==> config.mk <==
export PLATFORM = asap7
export DESIGN_NAME = tacky_fetch
export DESIGN_NICKNAME = d
export VERILOG_FILES = /design/src/rtl/tacky_fetch.sv
export SDC_FILE = /design/constraint.sdc
export NUM_CORES = 1
export LEC_CHECK = 0
export BUFFER_PORTS_ARGS = -buffer_cell BUFx3_ASAP7_75t_R
export CAP_MARGIN = 20
export CORE_MARGIN = 1.5
export CORE_UTILIZATION = 60
export CORNER = WC
export CTS_CLUSTER_SIZE = 10
export DETAILED_ROUTE_END_ITERATION = 6
export PLACE_DENSITY = 0.84
export SYNTH_ARGS = -nofsm -noshare
export SYNTH_HDL_FRONTEND = slang
export SYNTH_SLANG_ARGS = --single-unit
==> constraint.sdc <==
# times in ps, capacitances in fF
create_clock -name clk -period 2290 [get_ports clk]
set_clock_uncertainty 15 [all_clocks]
set_input_delay 114.5 -clock clk [delete_from_list [all_inputs] [get_ports clk]]
set_output_delay 114.5 -clock clk [all_outputs]
set_load 5 [all_outputs]
==> src/rtl/tacky_fetch.sv <==
// tacky_fetch: prefetches 16-bit instruction words into a small FIFO and
// unpacks each word into one long or two short instructions for execute.
//
// Ports:
//   clk, reset          clock; asynchronous active-high reset
//   halt                stop issuing memory reads (queued work still drains)
//   redirect            branch taken: flush queue, squash in-flight read,
//   redirect_pc         and refetch from this word address
//   mem_rd, mem_addr    read strobe and word address
//   mem_data            read data, valid the cycle after mem_rd
//   out_valid/out_ready handshake to the execute stage
//   out_inst            long: full word; short: {byte, 8'h00}
//   out_long            out_inst is a long instruction
//   out_pc              word address the instruction came from
//   out_slot            0 = high byte / long, 1 = low byte
//   align_err           one-cycle pulse when a padding byte is discarded
module tacky_fetch #(
    parameter int         DEPTH   = 2,
    parameter logic [4:0] LONGMIN = 5'b10001
) (
    input  logic        clk,
    input  logic        reset,
    input  logic        halt,
    input  logic        redirect,
    input  logic [15:0] redirect_pc,
    output logic        mem_rd,
    output logic [15:0] mem_addr,
    input  logic [15:0] mem_data,
    output logic        out_valid,
    input  logic        out_ready,
    output logic [15:0] out_inst,
    output logic        out_long,
    output logic [15:0] out_pc,
    output logic        out_slot,
    output logic        align_err
);
    localparam int AW = $clog2(DEPTH);
    localparam int CW = AW + 2;
    localparam logic [1:0] S_RUN    = 2'd0;
    localparam logic [1:0] S_HALTED = 2'd1;
    localparam logic [1:0] S_FLUSH  = 2'd2;

    logic [1:0]    state_q, state_d;
    logic [15:0]   fetch_pc_q, fetch_pc_d;
    logic          pend_q, pend_d;
    logic [15:0]   pend_addr_q, pend_addr_d;
    logic [15:0]   word_q [DEPTH];
    logic [15:0]   word_d [DEPTH];
    logic [15:0]   addr_q [DEPTH];
    logic [15:0]   addr_d [DEPTH];
    logic [AW-1:0] head_q, head_d, tail_q, tail_d;
    logic [AW:0]   count_q, count_d;
    logic          sp_q, sp_d;

    logic [15:0]   head_w;
    logic          nonempty, hi_long, lo_long, pad, fire, pop, wr, credit;
    logic [CW-1:0] occ;

    assign head_w   = word_q[head_q];
    assign nonempty = count_q != '0;
    assign hi_long  = head_w[15:11] >= LONGMIN;
    assign lo_long  = head_w[7:3] >= LONGMIN;
    // A long opcode in the low byte can never start an instruction, so the
    // byte is padding and the word is dropped without a handshake.
    assign pad       = nonempty && sp_q && lo_long;
    assign out_valid = nonempty && !pad;
    assign out_long  = out_valid && !sp_q && hi_long;
    assign out_inst  = !out_valid ? 16'h0000 :
                       out_long   ? head_w :
                       sp_q       ? {head_w[7:0], 8'h00} : {head_w[15:8], 8'h00};
    assign out_pc    = out_valid ? addr_q[head_q] : 16'h0000;
    assign out_slot  = out_valid && sp_q;
    assign align_err = pad;

    assign fire = out_valid && out_ready;
    assign pop  = pad || (fire && (out_long || sp_q));
    // Returning data is dropped when a redirect lands in its arrival cycle.
    assign wr   = pend_q && !redirect;

    // Credits count the word leaving this cycle so back-to-back longs can
    // keep one read in flight while the head is consumed.
    assign occ    = CW'(count_q) + CW'(pend_q) - CW'(pop);
    assign credit = occ < CW'(DEPTH);

    assign mem_rd   = !reset && state_q == S_RUN && !halt && !redirect && credit;
    assign mem_addr = fetch_pc_q;

    always_comb begin
        state_d     = redirect ? S_FLUSH : (halt ? S_HALTED : S_RUN);
        fetch_pc_d  = redirect ? redirect_pc : fetch_pc_q + {15'd0, mem_rd};
        pend_d      = mem_rd;
        pend_addr_d = mem_rd ? fetch_pc_q : pend_addr_q;
        word_d      = word_q;
        addr_d      = addr_q;
        head_d      = head_q;
        tail_d      = tail_q;
        count_d     = count_q;
        sp_d        = sp_q;
        if (redirect) begin
            head_d  = '0;
            tail_d  = '0;
            count_d = '0;
            sp_d    = 1'b0;
        end else begin
            if (wr) begin
                word_d[tail_q] = mem_data;
                addr_d[tail_q] = pend_addr_q;
                tail_d         = tail_q + AW'(1);
            end
            head_d  = head_q + AW'(pop);
            count_d = count_q + (AW+1)'(wr) - (AW+1)'(pop);
            sp_d    = pop ? 1'b0 : (fire ? 1'b1 : sp_q);
        end
    end

    always_ff @(posedge clk or posedge reset) begin
        if (reset) begin
            state_q     <= S_RUN;
            fetch_pc_q  <= '0;
            pend_q      <= 1'b0;
            pend_addr_q <= '0;
            head_q      <= '0;
            tail_q      <= '0;
            count_q     <= '0;
            sp_q        <= 1'b0;
            for (int i = 0; i < DEPTH; i++) begin
                word_q[i] <= '0;
                addr_q[i] <= '0;
            end
        end else begin
            state_q     <= state_d;
            fetch_pc_q  <= fetch_pc_d;
            pend_q      <= pend_d;
            pend_addr_q <= pend_addr_d;
            head_q      <= head_d;
            tail_q      <= tail_d;
            count_q     <= count_d;
            sp_q        <= sp_d;
            word_q      <= word_d;
            addr_q      <= addr_d;
        end
    end
endmodule

Yosys cells after proc, flatten, opt, wreduce, memory -nomap -nowiden:

Cells that the tools add are included.

* output and inout port bits: 53
* flip-flop bits (word level): 104
* logic and storage cells: 78

* mux-type cells: 24
* bitwise logic cells: 3
* order comparisons: 6
* $add $sub $neg: 7
* reductions and logical operators: 26

Operators by type and width (count)
* $mux 16: 12
* $bwmux 32: 2
* $add 16x1->16: 1
* $demux 16 s1: 1
* $logic_and 1x1->1: 14
* $ge 5x5->1 const B: 2
* $mux 1: 7
* $logic_not 1->1: 5
* $ge 2x2->1 const B: 2
* $mux 2: 2
* $not 1->2: 2
* $reduce_bool 2->1: 2
* $add 2x1->3: 1
* $lt 3x2->1 const B: 1
* $reduce_bool 3->1: 1
* $sub 3x1->3: 1
* $add 2x1->2: 1
* $logic_not 2->1: 1
* $logic_or 1x1->1: 2
* $lt 2x1->1 const B: 1
* $reduce_and 2->1: 1
* $sub 2x1->2: 1
* $add 1x1->1: 1
* $add 1x1->1 const B: 1
* $not 1->1: 1

Logic depth before layout (Yosys ltp):

Gate-level depths: netlist (run 1).

* depth after elaboration: 18
* mapped depth: 11
* mapped depth without buffers: 8

Least setup slack after synthesis (run 1):

Ideal clock, no wire load.

* path type: input to register
* from: input reset
* to: register fetch_pc_q[13] (netlist: mem_addr[13])
* library setup time: 33.3 ps
* arrival time: 974.7 ps
* path slack: 1267.1 ps
* buffers on the path: 1
* cell stages on the path: 7
* required time: 2241.7 ps
* cell sequence: INVx1 > AND5x1 > AND4x1 > AO32x1 > AO21x1 > OA211x2 > BUFx2

* longest elaborated chain between the ends: 7

Ends and longest elaborated chain
* from (decl): RTL line 22 `input logic reset,`
* $logic_not 1->1 (no source line)
* $logic_and 1x1->1 (4 in series): RTL line 85 `assign mem_rd = !reset && state_q == S_RUN && !halt && !redirect && credit;`
* $add 16x1->16: RTL line 90 `fetch_pc_d = redirect ? redirect_pc : fetch_pc_q + {15'd0, mem_rd};`
* $mux 16: RTL line 90
* net fetch_pc_d[13]: RTL line 44 `logic [15:0] fetch_pc_q, fetch_pc_d;`
* to (signal assigned): RTL line 132 `fetch_pc_q <= fetch_pc_d;`
* to (decl): RTL line 44

The timed path passes the listed nets, and every way through them passes these cells.
A chain may end at the register's enable or synchronous reset.

Worst setup path in the final report (run 1):

* from: register head_q
* to: output mem_rd

* longest elaborated chain between the ends: 16

Ends and longest elaborated chain
* from (decl): RTL line 51 `logic [AW-1:0] head_q, head_d, tail_q, tail_d;`
* from (signal assigned): RTL line 122 `head_q <= '0;`
* from (signal assigned): RTL line 135 `head_q <= head_d;`
* $not 1->2 (implied by the code) (*): RTL line 59 `assign head_w = word_q[head_q];`
* $mux 16 (implied by the code) (*) (3 in series): RTL line 59
* $ge 5x5->1: RTL line 62 `assign lo_long = head_w[7:3] >= LONGMIN;`
* $logic_and 1x1->1: RTL line 65 `assign pad = nonempty && sp_q && lo_long;`
* $logic_not 1->1: RTL line 66 `assign out_valid = nonempty && !pad;`
* $logic_and 1x1->1: RTL line 66
* $logic_and 1x1->1 (2 in series): RTL line 67 `assign out_long = out_valid && !sp_q && hi_long;`
* $logic_or 1x1->1: RTL line 76 `assign pop = pad || (fire && (out_long || sp_q));`
* $logic_and 1x1->1: RTL line 76
* $logic_or 1x1->1 (*): RTL line 76
* $sub 3x1->3 (*): RTL line 82 `assign occ = CW'(count_q) + CW'(pend_q) - CW'(pop);`
* $lt 3x2->1 (*): RTL line 83 `assign credit = occ < CW'(DEPTH);`
* $logic_and 1x1->1 (*): RTL line 85
* to (decl): RTL line 26 `output logic mem_rd,`

Every way passes the cells marked *; elsewhere a longest branch is shown, timed or not. The select of a mux whose other input is x is not followed.

==> results of run 1 <==
routing by layer:
layer	global-route usage [%]	wire length (um)	part of all wire, %
M2	21.1	595	35
M3	18.0	838	50
M4	2.32	191	11
M5	2.69	52	3.1
M6	0	0	0
M7	0	0	0
how the worst min path moves through the flow:
stage	to	slack, ps	depth (start not counted)
after CTS	state_q[1]	12	1
after detailed placement	addr_q[1]	82	1
after global routing	state_q[1]	10	1
after floorplan	addr_q[10]	78	1
after global placement	addr_q[1]	82	1
final	state_q[1]	15	1
cell usage in the layout, fill, tap and decap left out, types with 2 or more instances in the layout:
cell type,netlist,routed
AND2x2,45,45
AND3x1,27,27
AND4x1,3,3
AND5x1,2,2
AO211x2,2,2
AO21x1,17,17
AO221x1,3,3
AO31x2,11,11
AO32x1,4,4
AOI211x1,2,2
AOI21x1,41,41
BUFx2,56,5
BUFx3,4,90
BUFx4,0,9
DFFASRHQNx1,104,104
INVx1,49,47
INVx2,2,2
INVx4,1,4
INVx6,0,3
NAND2x1,71,71
NOR2x1,10,10
OA211x2,27,27
OA21x2,53,53
OAI21x1,11,11
OAI22x1,2,2
OR2x2,12,12
OR3x1,20,20
OR4x1,8,8
OR5x1,4,4
TIEHIx1,1,104
XNOR2x2,3,3
XOR2x2,2,2
final cells by class:
class                      instances  area (um^2)  area share, %
clock inverter                     6        0.627          0.631
tap                               88         2.57           2.58
timing repair buffer              95         8.24           8.29
tie                              104         4.55           4.58
inverter                          52         2.42           2.44
sequential                       104         39.4           39.7
multi-input combinational        386         40.4           40.7
clock buffer                      10         1.12           1.13
cells by family (layout without fill, tap and decap cells):
family | Yosys count | in the layout
simple gates | 205 | 205
compound gates | 176 | 176
buf+inv | 119 | 163
flops | 104 | 104
xor+xnor | 5 | 5
other cells | 1 | 104
synthesized netlist by cell type:
cell type      n  area share, %
AND2x2        45            4.5
AND3x1        27            2.7
AND4x1         3           0.35
AND5x1         2           0.27
AO211x2        2           0.53
AO21x1        17            1.7
AO21x2         1           0.12
AO221x1        3           0.50
AO22x1         1           0.15
AO31x2        11            2.9
AO32x1         4           0.53
AOI211x1       2           0.40
AOI21x1       41            5.5
BUFx12f        1           0.30
BUFx2         56            4.7
BUFx3          4           0.40
BUFx4f         2           0.27
BUFx6f         4           0.66
DFFASRHQNx1  104             45
INVx1         49            2.4
INVx2          2           0.13
INVx4          1           0.10
NAND2x1       71            7.1
NAND2x2        1           0.17
NAND3x1        1           0.18
NOR2x1        10            1.0
NOR2x2         1           0.17
OA211x2       27            3.6
OA21x2        53            6.2
OA31x2         1           0.25
OAI21x1       11            1.5
OAI22x1        2           0.33
OR2x2         12            1.2
OR3x1         20            2.0
OR4x1          8           0.93
OR5x1          4           0.53
TIEHIx1        1          0.050
XNOR2x2        3           0.55
XOR2x2         2           0.37
worst reg2reg max path, delay by kind of cell, from the launching register on:
kind                   cells  stage delay, ps
buffers and inverters      3             240
AOI/OAI and AO/OA          4             246
DFF                        1              93
and+or+nand+nor            2             221
through the flow:
| step | total power (uW) | setup slack, ps |
|---|---|---|
| 3_3_place_gp | 75.7 | 1359 |
| 5_1_grt | 102 | 1186 |
| 2_1_floorplan | 71.8 | 1267 |
| 6_report | 98.6 | 1223 |
| 4_1_cts | 98.7 | 1229 |
| 3_5_place_dp | 76.3 | 1344 |
state kept, by name (all words and copies together), names as in the netlist, 2 cells and up:
register and count:
count_q 2, addr_q 32, word_q 32, state_q 2, mem_addr 16, pend_addr_q 16
report_power, final:
part	internal, uW	total, uW	switching [uW]
clock network	8.42	23.3	14.9
logic	12.1	24.8	12.0
registers	44.4	50.5	5.76
total	64.9	98.6	32.6
==> flow_metrics.py, run 1 <==
metrics = {
    "logic_synthesis": {
        "synth_compound_gate_area_share_pct": 24.1,
        "synthAdderAreaFrac_pct": 0,
        "netlist_area_um2": 87.7,
        "synth-seq-area-share_pct": 44.9,
        "synth_cells": 610,
        "synth.distinct_cells": 39,
        "yosys_warnings": 1,
        "synth-simple-area-share_pct": 21.0,
        "synth.avg_cell_area_um2": 0.144,
        "ys_ff_latch": 104,
        "synth_comb_area_leader": "compound AO/OA/AOI/OAI gates",
        "synth_xor_area_share_pct": 0.914,
    },
    "sta": {
        "worst_hold_slack_ps": 14.9,
        "fmax_mhz": 938,
        "slew_violations": 0,
        "hold_viol_final": 0,
        "tns_ps": 0,
        "rsz0062_at_grt": "false",
        "min_period_ps": 1067,
        "relSlewSlack_pct": 14.4,
        "worstMarginPinSlew_ps": 274,
        "setup-violations-final": 0,
        "post-route-period-util_pct": 46.6,
    },
    "floorplanning": {
        "fp-row-count": 44,
        "fp.coreArea_um2": 143,
        "die_height_um": 15.1,
        "die_area_um2": 228,
        "start_util_pct": 61.3,
        "io_pins": 90,
        "die_x_um": 15.1,
    },
    "drt": {
        "route.vias.total": 6125,
        "drt_wl_total_um": 1680,
        "vias_per_cell": 7.25,
        "post_drt_wl_per_cell_um": 1.99,
        "final_antenna_net_count": 0,
        "drc_errors": 0,
        "firstDrtPassIters": 4,
        "drt-initial-drc-count": 183,
    },
    "critical_path": {
        "cp_slowest_stage_delay_ps": 130,
        "cp.arrival_ps": 937,
        "r2r_start": "head_q",
        "cp.depth": 10,
        "worst_r2r_endpoint": "pend_addr_q[6]",
        "crit_path_max_fanout": 51,
        "critPathKind": "reg -> out",
        "cp_top_family": "buffers and inverters",
        "r2r_slack_ps": 1470,
        "cp-end-kind": "output port",
        "crit_path_top_delay_cell": "INVx3",
        "cp-startpoint": "head_q",
        "worstPathCellList": "BUFx2, INVx3, AO211x2, AO31x2, INVx4, OA211x2, OR3x1, NAND2x2, INVx2, BUFx3",
        "r2r_cells": 9,
        "crit_required_ps": 2161,
        "startpoint_type": "flop",
        "path_buf_inv": 5,
        "crit_path_end": "mem_rd",
    },
    "placement": {
        "dpl_cell_area_um2": 97.6,
        "gp_congestion": 0.535,
        "dp.final_hpwl_um": 1240,
        "dpl.cell_count": 829,
        "portBuffers": 89,
    },
    "clocking": {
        "ctsResizeCount": 0,
        "htree_levels": 3,
        "clk_path_buf_depth": 2,
        "cts_inserted_buffers": 9,
        "tritoncts": "done",
        "hold_buffers": 0,
        "clk_latency_ps": 100,
        "clock_sinks": 104,
        "clk_pin_slew_ps": 47,
        "cts_setup_buffers": 0,
        "root_buffer": "BUFx4",
    },
    "hold_path": {
        "hold_start": "redirect",
        "hold_path_class": "in -> reg",
    },
    "cells_and_area": {
        "n_antenna_cell": 0,
        "fin_util_pct": 69.4,
        "stdcell_area_um2": 99.3,
        "layout-drive-gt1-share_pct": 36.3,
        "layout.cells.non_filler": 845,
        "area_growth_pct": 13.2,
        "fillers": 738,
        "nets": 789,
    },
    "outcome": {
        "status": "finished clean",
    },
    "power": {
        "power_density_nw_per_um2": 992,
        "ir_worst_vdd_v": 0.000470,
        "p_leak_uw": 1.04,
    },
    "global_routing": {
        "track_usage_pct": 9.03,
        "grt_pass1_wl_um": 2720,
        "grt.overflow.total": 0,
        "grt_max_degree": 55,
        "grt_pass1_vias": 5447,
    },
    "run": {
        "maxCapViolations": 0,
    },
}
No activity file was read; power rests on OpenSTA's default activity.
==> inputs of run 2 (changes only) <==
- ABC_AREA: unset -> 1
- CORE_UTILIZATION: 60 -> 58
- PLACE_DENSITY: 0.84 -> 0.82
- clock period: 2290 -> 1083 ps (I/O delays scaled with it)
==> run 2 against run 1 <==
- synthesized cell count fell by 2.6%
- synthesized area fell by 5.3%
- first-iteration DRC count fell by 22%
- count of clock-buffer cells in the layout rose by 1
- design area rose by 3.6%
- die area fell by 1.6%
==> flow_metrics.py, run 2 <==
metrics = {
    "cells_and_area": {
        "layout-drive-gt1-share_pct": 31.8,
        "multi_input_area_um2": 38.1,
        "area_growth_pct": 23.9,
        "fin_util_pct": 74.3,
        "seq_area_um2": 39.4,
        "n_antenna_cell": 0,
        "fillers": 700,
        "reg_top3": "addr_q (32), word_q (32)",
        "final_common_cell": "NOR2x1",
        "layout_common_cells": "109 x NOR2x1, 104 x DFFASRHQNx1, 104 x TIEHIx1, 92 x BUFx3, 79 x BUFx2",
        "nets": 880,
    },
    "logic_synthesis": {
        "synth_area_leaders": "DFFASRHQNx1 47%, NOR2x1 11%, AO21x1 7.2%",
        "synth_cells": 594,
        "synth.avg_cell_area_um2": 0.140,
        "synth.distinct_cells": 30,
        "synth_common_cells": "109 x NOR2x1, 104 x DFFASRHQNx1, 68 x AO21x1",
        "synth-main-ff-cell": "DFFASRHQNx1",
        "yosys.area.top_type_share_pct": 47.4,
        "ys_ff_latch": 104,
        "synthArstFlopShare_pct": 100,
        "netlist_area_um2": 83.1,
        "yosysMostFrequentCell": "NOR2x1",
        "netlist.top_cell.by_area": "DFFASRHQNx1",
        "yosys_warnings": 1,
        "synth-seq-area-share_pct": 47.4,
    },
    "clocking": {
        "clk_path_buf_depth": 2,
        "root_buffer": "BUFx4",
        "ctsResizeCount": 0,
        "clk_latency_ps": 98,
        "clk_pin_slew_ps": 46,
        "hold_buffers": 74,
        "cts_inserted_buffers": 9,
        "htree_levels": 3,
        "tritoncts": "done",
        "clock_sinks": 104,
        "cts_setup_buffers": 0,
    },
    "drt": {
        "wl_m2_um": 592,
        "firstDrtPassIters": 4,
        "m3WireLength_um": 827,
        "final_antenna_net_count": 0,
        "drc_errors": 0,
        "drt_wl_total_um": 1650,
        "drt-initial-drc-count": 143,
        "vias_per_cell": 6.41,
        "route.vias.total": 5990,
        "post_drt_wl_per_cell_um": 1.76,
        "wl_m4_um": 181,
    },
    "power": {
        "ir_worst_vdd_v": 0.000993,
        "power_density_nw_per_um2": 2110,
        "p_leak_uw": 1.07,
    },
    "global_routing": {
        "track_usage_pct": 9.04,
        "grt.overflow.total": 0,
        "grt_pass1_wl_um": 2700,
        "grt_max_degree": 61,
        "grt_pass1_vias": 5581,
    },
    "placement": {
        "gp_congestion": 0.556,
        "portBuffers": 89,
        "dp.final_hpwl_um": 1170,
        "pre_cts_ws_ps": 245,
    },
    "critical_path": {
        "crit_path_max_fanout": 40,
        "cp.arrival_ps": 890,
        "crit_path_frequent_cell": "OAI21x1",
        "crit_path_top_delay_cell": "DFFASRHQNx1",
        "cp_slowest_stage_delay_ps": 106,
        "critPathKind": "reg -> out",
        "crit_required_ps": 1014,
        "startpoint_type": "flop",
        "path_buf_inv": 3,
        "cp_top_family": "buffers and inverters",
        "cp-end-kind": "output port",
        "worstPathCellList": "BUFx3, NAND2x1, OAI21x1, NAND2x1, OAI21x1, NAND3x1, OAI21x1, OAI21x1, NOR2x2, BUFx2, BUFx3",
    },
    "sta": {
        "post-route-period-util_pct": 88.6,
        "relSlewSlack_pct": 14.9,
        "hold_viol_final": 0,
        "slew_violations": 0,
        "worstMarginPinSlew_ps": 272,
        "fmax_mhz": 1040,
        "rsz0062_at_grt": "false",
        "final.setup.worst_slack_ps": 124,
        "setup-violations-final": 0,
        "tns_ps": 0,
        "min_period_ps": 959,
    },
    "floorplanning": {
        "io_pins": 90,
        "die_x_um": 15.0,
        "start_util_pct": 60.0,
        "die_area_um2": 224,
        "fp.coreArea_um2": 139,
        "die_height_um": 15.0,
        "fp-row-count": 43,
    },
    "run": {
        "maxCapViolations": 0,
    },
    "outcome": {
        "status": "finished clean",
    },
    "hold_path": {
        "hold_path_class": "in -> reg",
    },
}
-- run 2: cell types whose count changed in the layout (fill, tap and decap cells not counted), moves of 6 or more --
cell / before / now
AO21x1: 17 / 68
AO31x2: 11 / 0
AND2x2: 45 / 17
NOR3x1: 0 / 6
OR2x2: 12 / 1
AOI21x1: 41 / 13
OA211x2: 27 / 1
NOR2x1: 10 / 109
NAND2x1: 71 / 59
INVx1: 47 / 61
OR3x1: 20 / 1
BUFx2: 5 / 79
OR4x1: 8 / 0
-- run 2: worst paths after layout --
check | to | start | slack (ps) | cells after the start
setup / recovery | mem_rd | head_q | 124 | 11
hold / removal | word_q[11] | mem_data[11] | 8 | 4
setup reg to reg | mem_addr[4] | head_q | 247 | 14
hold reg to reg | addr_q[16] | pend_addr_q[0] | 86 | 2
max in group asynchronous | word_q[10] | reset | 803 | 5
min in group asynchronous | word_q[27] | reset | 25 | 4
-- run 2: layer usage --
| metal | part of all wire [%] | global-route usage [%] | up-vias |
|---|---|---|---|
| M2 | 36 | 20.6 | 3254 |
| M7 | 0 | 0 | - |
| M1 | - | - | 2289 |
| M4 | 11 | 3.10 | 62 |
| M6 | 0 | 0 | 0 |
| M5 | 2.7 | 1.86 | 0 |
| M3 | 50 | 18.6 | 385 |
-- run 2: cell type report --
cell class	count	share of cell area (%)
clock buffer	11	1.16
clock inverter	5	0.651
inverter	63	2.73
multi-input combinational	391	37.0
sequential	104	38.3
tap	86	2.44
tie	104	4.42
timing repair buffer	170	13.3
-- run 2: report_power, final --
group          internal, uW  leakage [uW]  total, uW  switching, uW
Combinational          31.7         0.782       63.1           30.6
Sequential             93.9         0.260        107           12.8
Clock                  17.6        0.0276       47.5           29.8
-- run 2: cells by family (layout without fill, tap and decap cells) --
kind of cell	Yosys count	count (layout)	share of synthesized area, %
xor gates and xnor gates	8	8	1.54
AOI/OAI and AO/OA	154	154	18.5
other	1	104	0.0526
buffers and inverters	98	249	6.72
and+or+nand+nor	229	229	25.8
DFF	104	104	47.4
-- run 2: through the flow --
stage / total power [uW] / hold WS, ps / cells / cell area [um^2]
2_1_floorplan: 157 / 20.3 / 697 / 87.6
3_3_place_gp: 167 / 69.6 / 843 / 95.6
3_5_place_dp: 168 / 71.3 / 843 / 95.6
4_1_cts: 218 / 4.27 / 933 / 103
5_1_grt: 225 / 1.61 / 934 / 103
6_report: 218 / 7.53 / 934 / 103
-- run 2: worst register-to-register path, delay by kind of cell, from the launching register on --
| kind | cells | stage delay (ps) |
|---|---|---|
| compound gates | 5 | 238 |
| buf+inv | 2 | 133 |
| simple gates | 7 | 320 |
| flops | 1 | 106 |
==> inputs of run 3 (changes only) <==
==> constraint.sdc (replaced) <==
# times in ps, capacitances in fF
create_clock -name clk -period 1083 [get_ports clk]
set_clock_uncertainty 15 [all_clocks]
set_input_delay 216.6 -clock clk [delete_from_list [all_inputs] [get_ports clk]]
set_output_delay 216.6 -clock clk [all_outputs]
set_load 5 [all_outputs]
==> run 3 against run 2 <==
- count of clock-buffer cells in the layout rose by 3
- sequential power barely moved
- combinational power fell by 6.5%
- largest power group unchanged
- highest routed layer unchanged
==> flow_metrics.py, run 3 (synthesized netlist as in run 2, its figures left out) <==
metrics = {
    "sta": {
        "min_period_ps": 981,
        "fmax_mhz": 1020,
        "hold_viol_final": 0,
        "slew_violations": 0,
        "setup-violations-final": 0,
        "tns_ps": 0,
        "worstMarginPinSlew_ps": 244,
        "relSlewSlack_pct": 23.8,
        "worst_hold_slack_ps": 87.7,
        "final.setup.worst_slack_ps": 102,
        "rsz0062_at_grt": "false",
        "post-route-period-util_pct": 90.6,
    },
    "global_routing": {
        "grt_pass1_wl_um": 2570,
        "grt_pass1_vias": 5280,
        "grt_max_degree": 56,
        "track_usage_pct": 8.59,
        "grt.overflow.total": 0,
    },
    "placement": {
        "gp_congestion": 0.552,
        "dp.final_hpwl_um": 1180,
        "pre_cts_ws_ps": 214,
        "dpl.cell_count": 843,
        "portBuffers": 89,
    },
    "cells_and_area": {
        "seq_area_um2": 39.4,
        "nets": 805,
        "reg_top3": "addr_q (32), word_q (32)",
        "n_antenna_cell": 0,
        "layout_common_cells": "109 x NOR2x1, 104 x DFFASRHQNx1, 104 x TIEHIx1, 93 x BUFx3, 68 x AO21x1",
        "final_common_cell": "NOR2x1",
        "fillers": 744,
        "area_growth_pct": 16.9,
        "layout.cells.non_filler": 857,
        "multi_input_area_um2": 38.1,
        "layout-drive-gt1-share_pct": 25.0,
    },
    "outcome": {
        "status": "finished clean",
    },
    "clocking": {
        "htree_levels": 3,
        "cts_inserted_buffers": 9,
        "clk_latency_ps": 96,
        "tritoncts": "done",
        "root_buffer": "BUFx4",
        "cts_setup_buffers": 0,
        "ctsResizeCount": 0,
        "clk_path_buf_depth": 2,
        "hold_buffers": 0,
        "clock_sinks": 104,
        "clk_pin_slew_ps": 40,
    },
    "drt": {
        "route.vias.total": 5701,
        "drt_wl_total_um": 1590,
        "wl_m4_um": 159,
        "final_antenna_net_count": 0,
        "firstDrtPassIters": 4,
        "drt-initial-drc-count": 133,
        "post_drt_wl_per_cell_um": 1.85,
        "m3WireLength_um": 801,
        "drc_errors": 0,
        "vias_per_cell": 6.65,
        "wl_m2_um": 578,
        "dr.max_layer_used": "M5",
    },
    "critical_path": {
        "crit_path_top_delay_cell": "DFFASRHQNx1",
        "cp_top_family": "compound AO/OA/AOI/OAI gates",
        "crit_required_ps": 851,
        "crit_path_max_fanout": 40,
        "path_buf_inv": 2,
        "crit_path_frequent_cell": "OAI21x1",
        "critPathKind": "reg -> out",
        "startpoint_type": "flop",
        "cp.arrival_ps": 750,
        "worstPathCellList": "BUFx3, NAND2x1, OAI21x1, NAND2x1, OAI21x1, NAND3x1, OAI21x1, AOI21x1, NOR2x2, BUFx3",
        "r2r_slack_ps": 217,
        "cp-end-kind": "output port",
        "cp_slowest_stage_delay_ps": 105,
    },
    "power": {
        "power_density_nw_per_um2": 2180,
        "ir_worst_vdd_v": 0.000925,
        "p_leak_uw": 0.997,
        "finalPower_uw": 212,
    },
    "floorplanning": {
        "io_pins": 90,
        "die_area_um2": 224,
        "die_x_um": 15.0,
        "fp.coreArea_um2": 139,
        "start_util_pct": 60.0,
        "fp-row-count": 43,
        "die_height_um": 15.0,
    },
    "hold_path": {
        "hold_path_class": "reg -> reg",
    },
    "run": {
        "maxCapViolations": 0,
    },
}
## run 3: cell count changes in the layout (fill, tap and decap cells not counted), sizes merged
cell     previous run  this run
INV                67        63
BUF               181       109
CKINVDC             1         0
## run 3: layout make-up
| cell class | instances | area share [%] |
|---|---|---|
| multi-input cells | 391 | 39.2 |
| repair buffers | 95 | 8.52 |
| flip-flops and latches | 104 | 40.6 |
| tie cells | 104 | 4.68 |
| clock buffers | 14 | 1.56 |
| inverters | 63 | 2.90 |
| well taps | 86 | 2.58 |
## run 3: where the power goes
group          leakage [uW]  internal [uW]  switching (uW)
clock network        0.0252           19.3            26.4
logic                 0.712           29.0            29.3
registers             0.260           94.0            12.8
total                 0.997            142            68.5
## run 3: final timing paths
check | startpoint | to | cells past startpoint
setup / recovery | head_q | mem_rd | 10
hold / removal | word_q[0] | word_q[0] | 2
setup reg to reg | head_q | mem_addr[0] | 13
hold reg to reg | word_q[0] | word_q[0] | 2
max in group asynchronous | reset | pend_addr_q[12] | 3
min in group asynchronous | reset | word_q[30] | 2
## run 3: metal layers
| layer | global-route usage (%) | vias to the layer above |
|---|---|---|
| M6 | 0 | 0 |
| M5 | 2.47 | 0 |
| M2 | 19.6 | 3122 |
| M4 | 2.51 | 68 |
| M1 | - | 2138 |
| M7 | 0 | - |
| M3 | 17.4 | 373 |
## run 3: worst register-to-register path, stage delays in order (launching register included)
cell	delay (ps)
DFFASRHQNx1	105
BUFx3	105
NAND2x1	67
OAI21x1	32
AND2x2	45
NAND2x1	39
AOI21x1	25
OAI21x1	62
OAI21x1	59
NOR2x2	44
BUFx2	117
INVx1	55
NAND2x1	26
AO22x1	41
## run 3: metrics by stage
step | util, % | instance area [um^2]
after global placement | 69.0 | 95.6
after detailed placement | 69.0 | 95.6
after CTS | 70.1 | 97.1
after floorplan | - | 87.6
after global routing | 70.1 | 97.1
final | 70.1 | 97.1
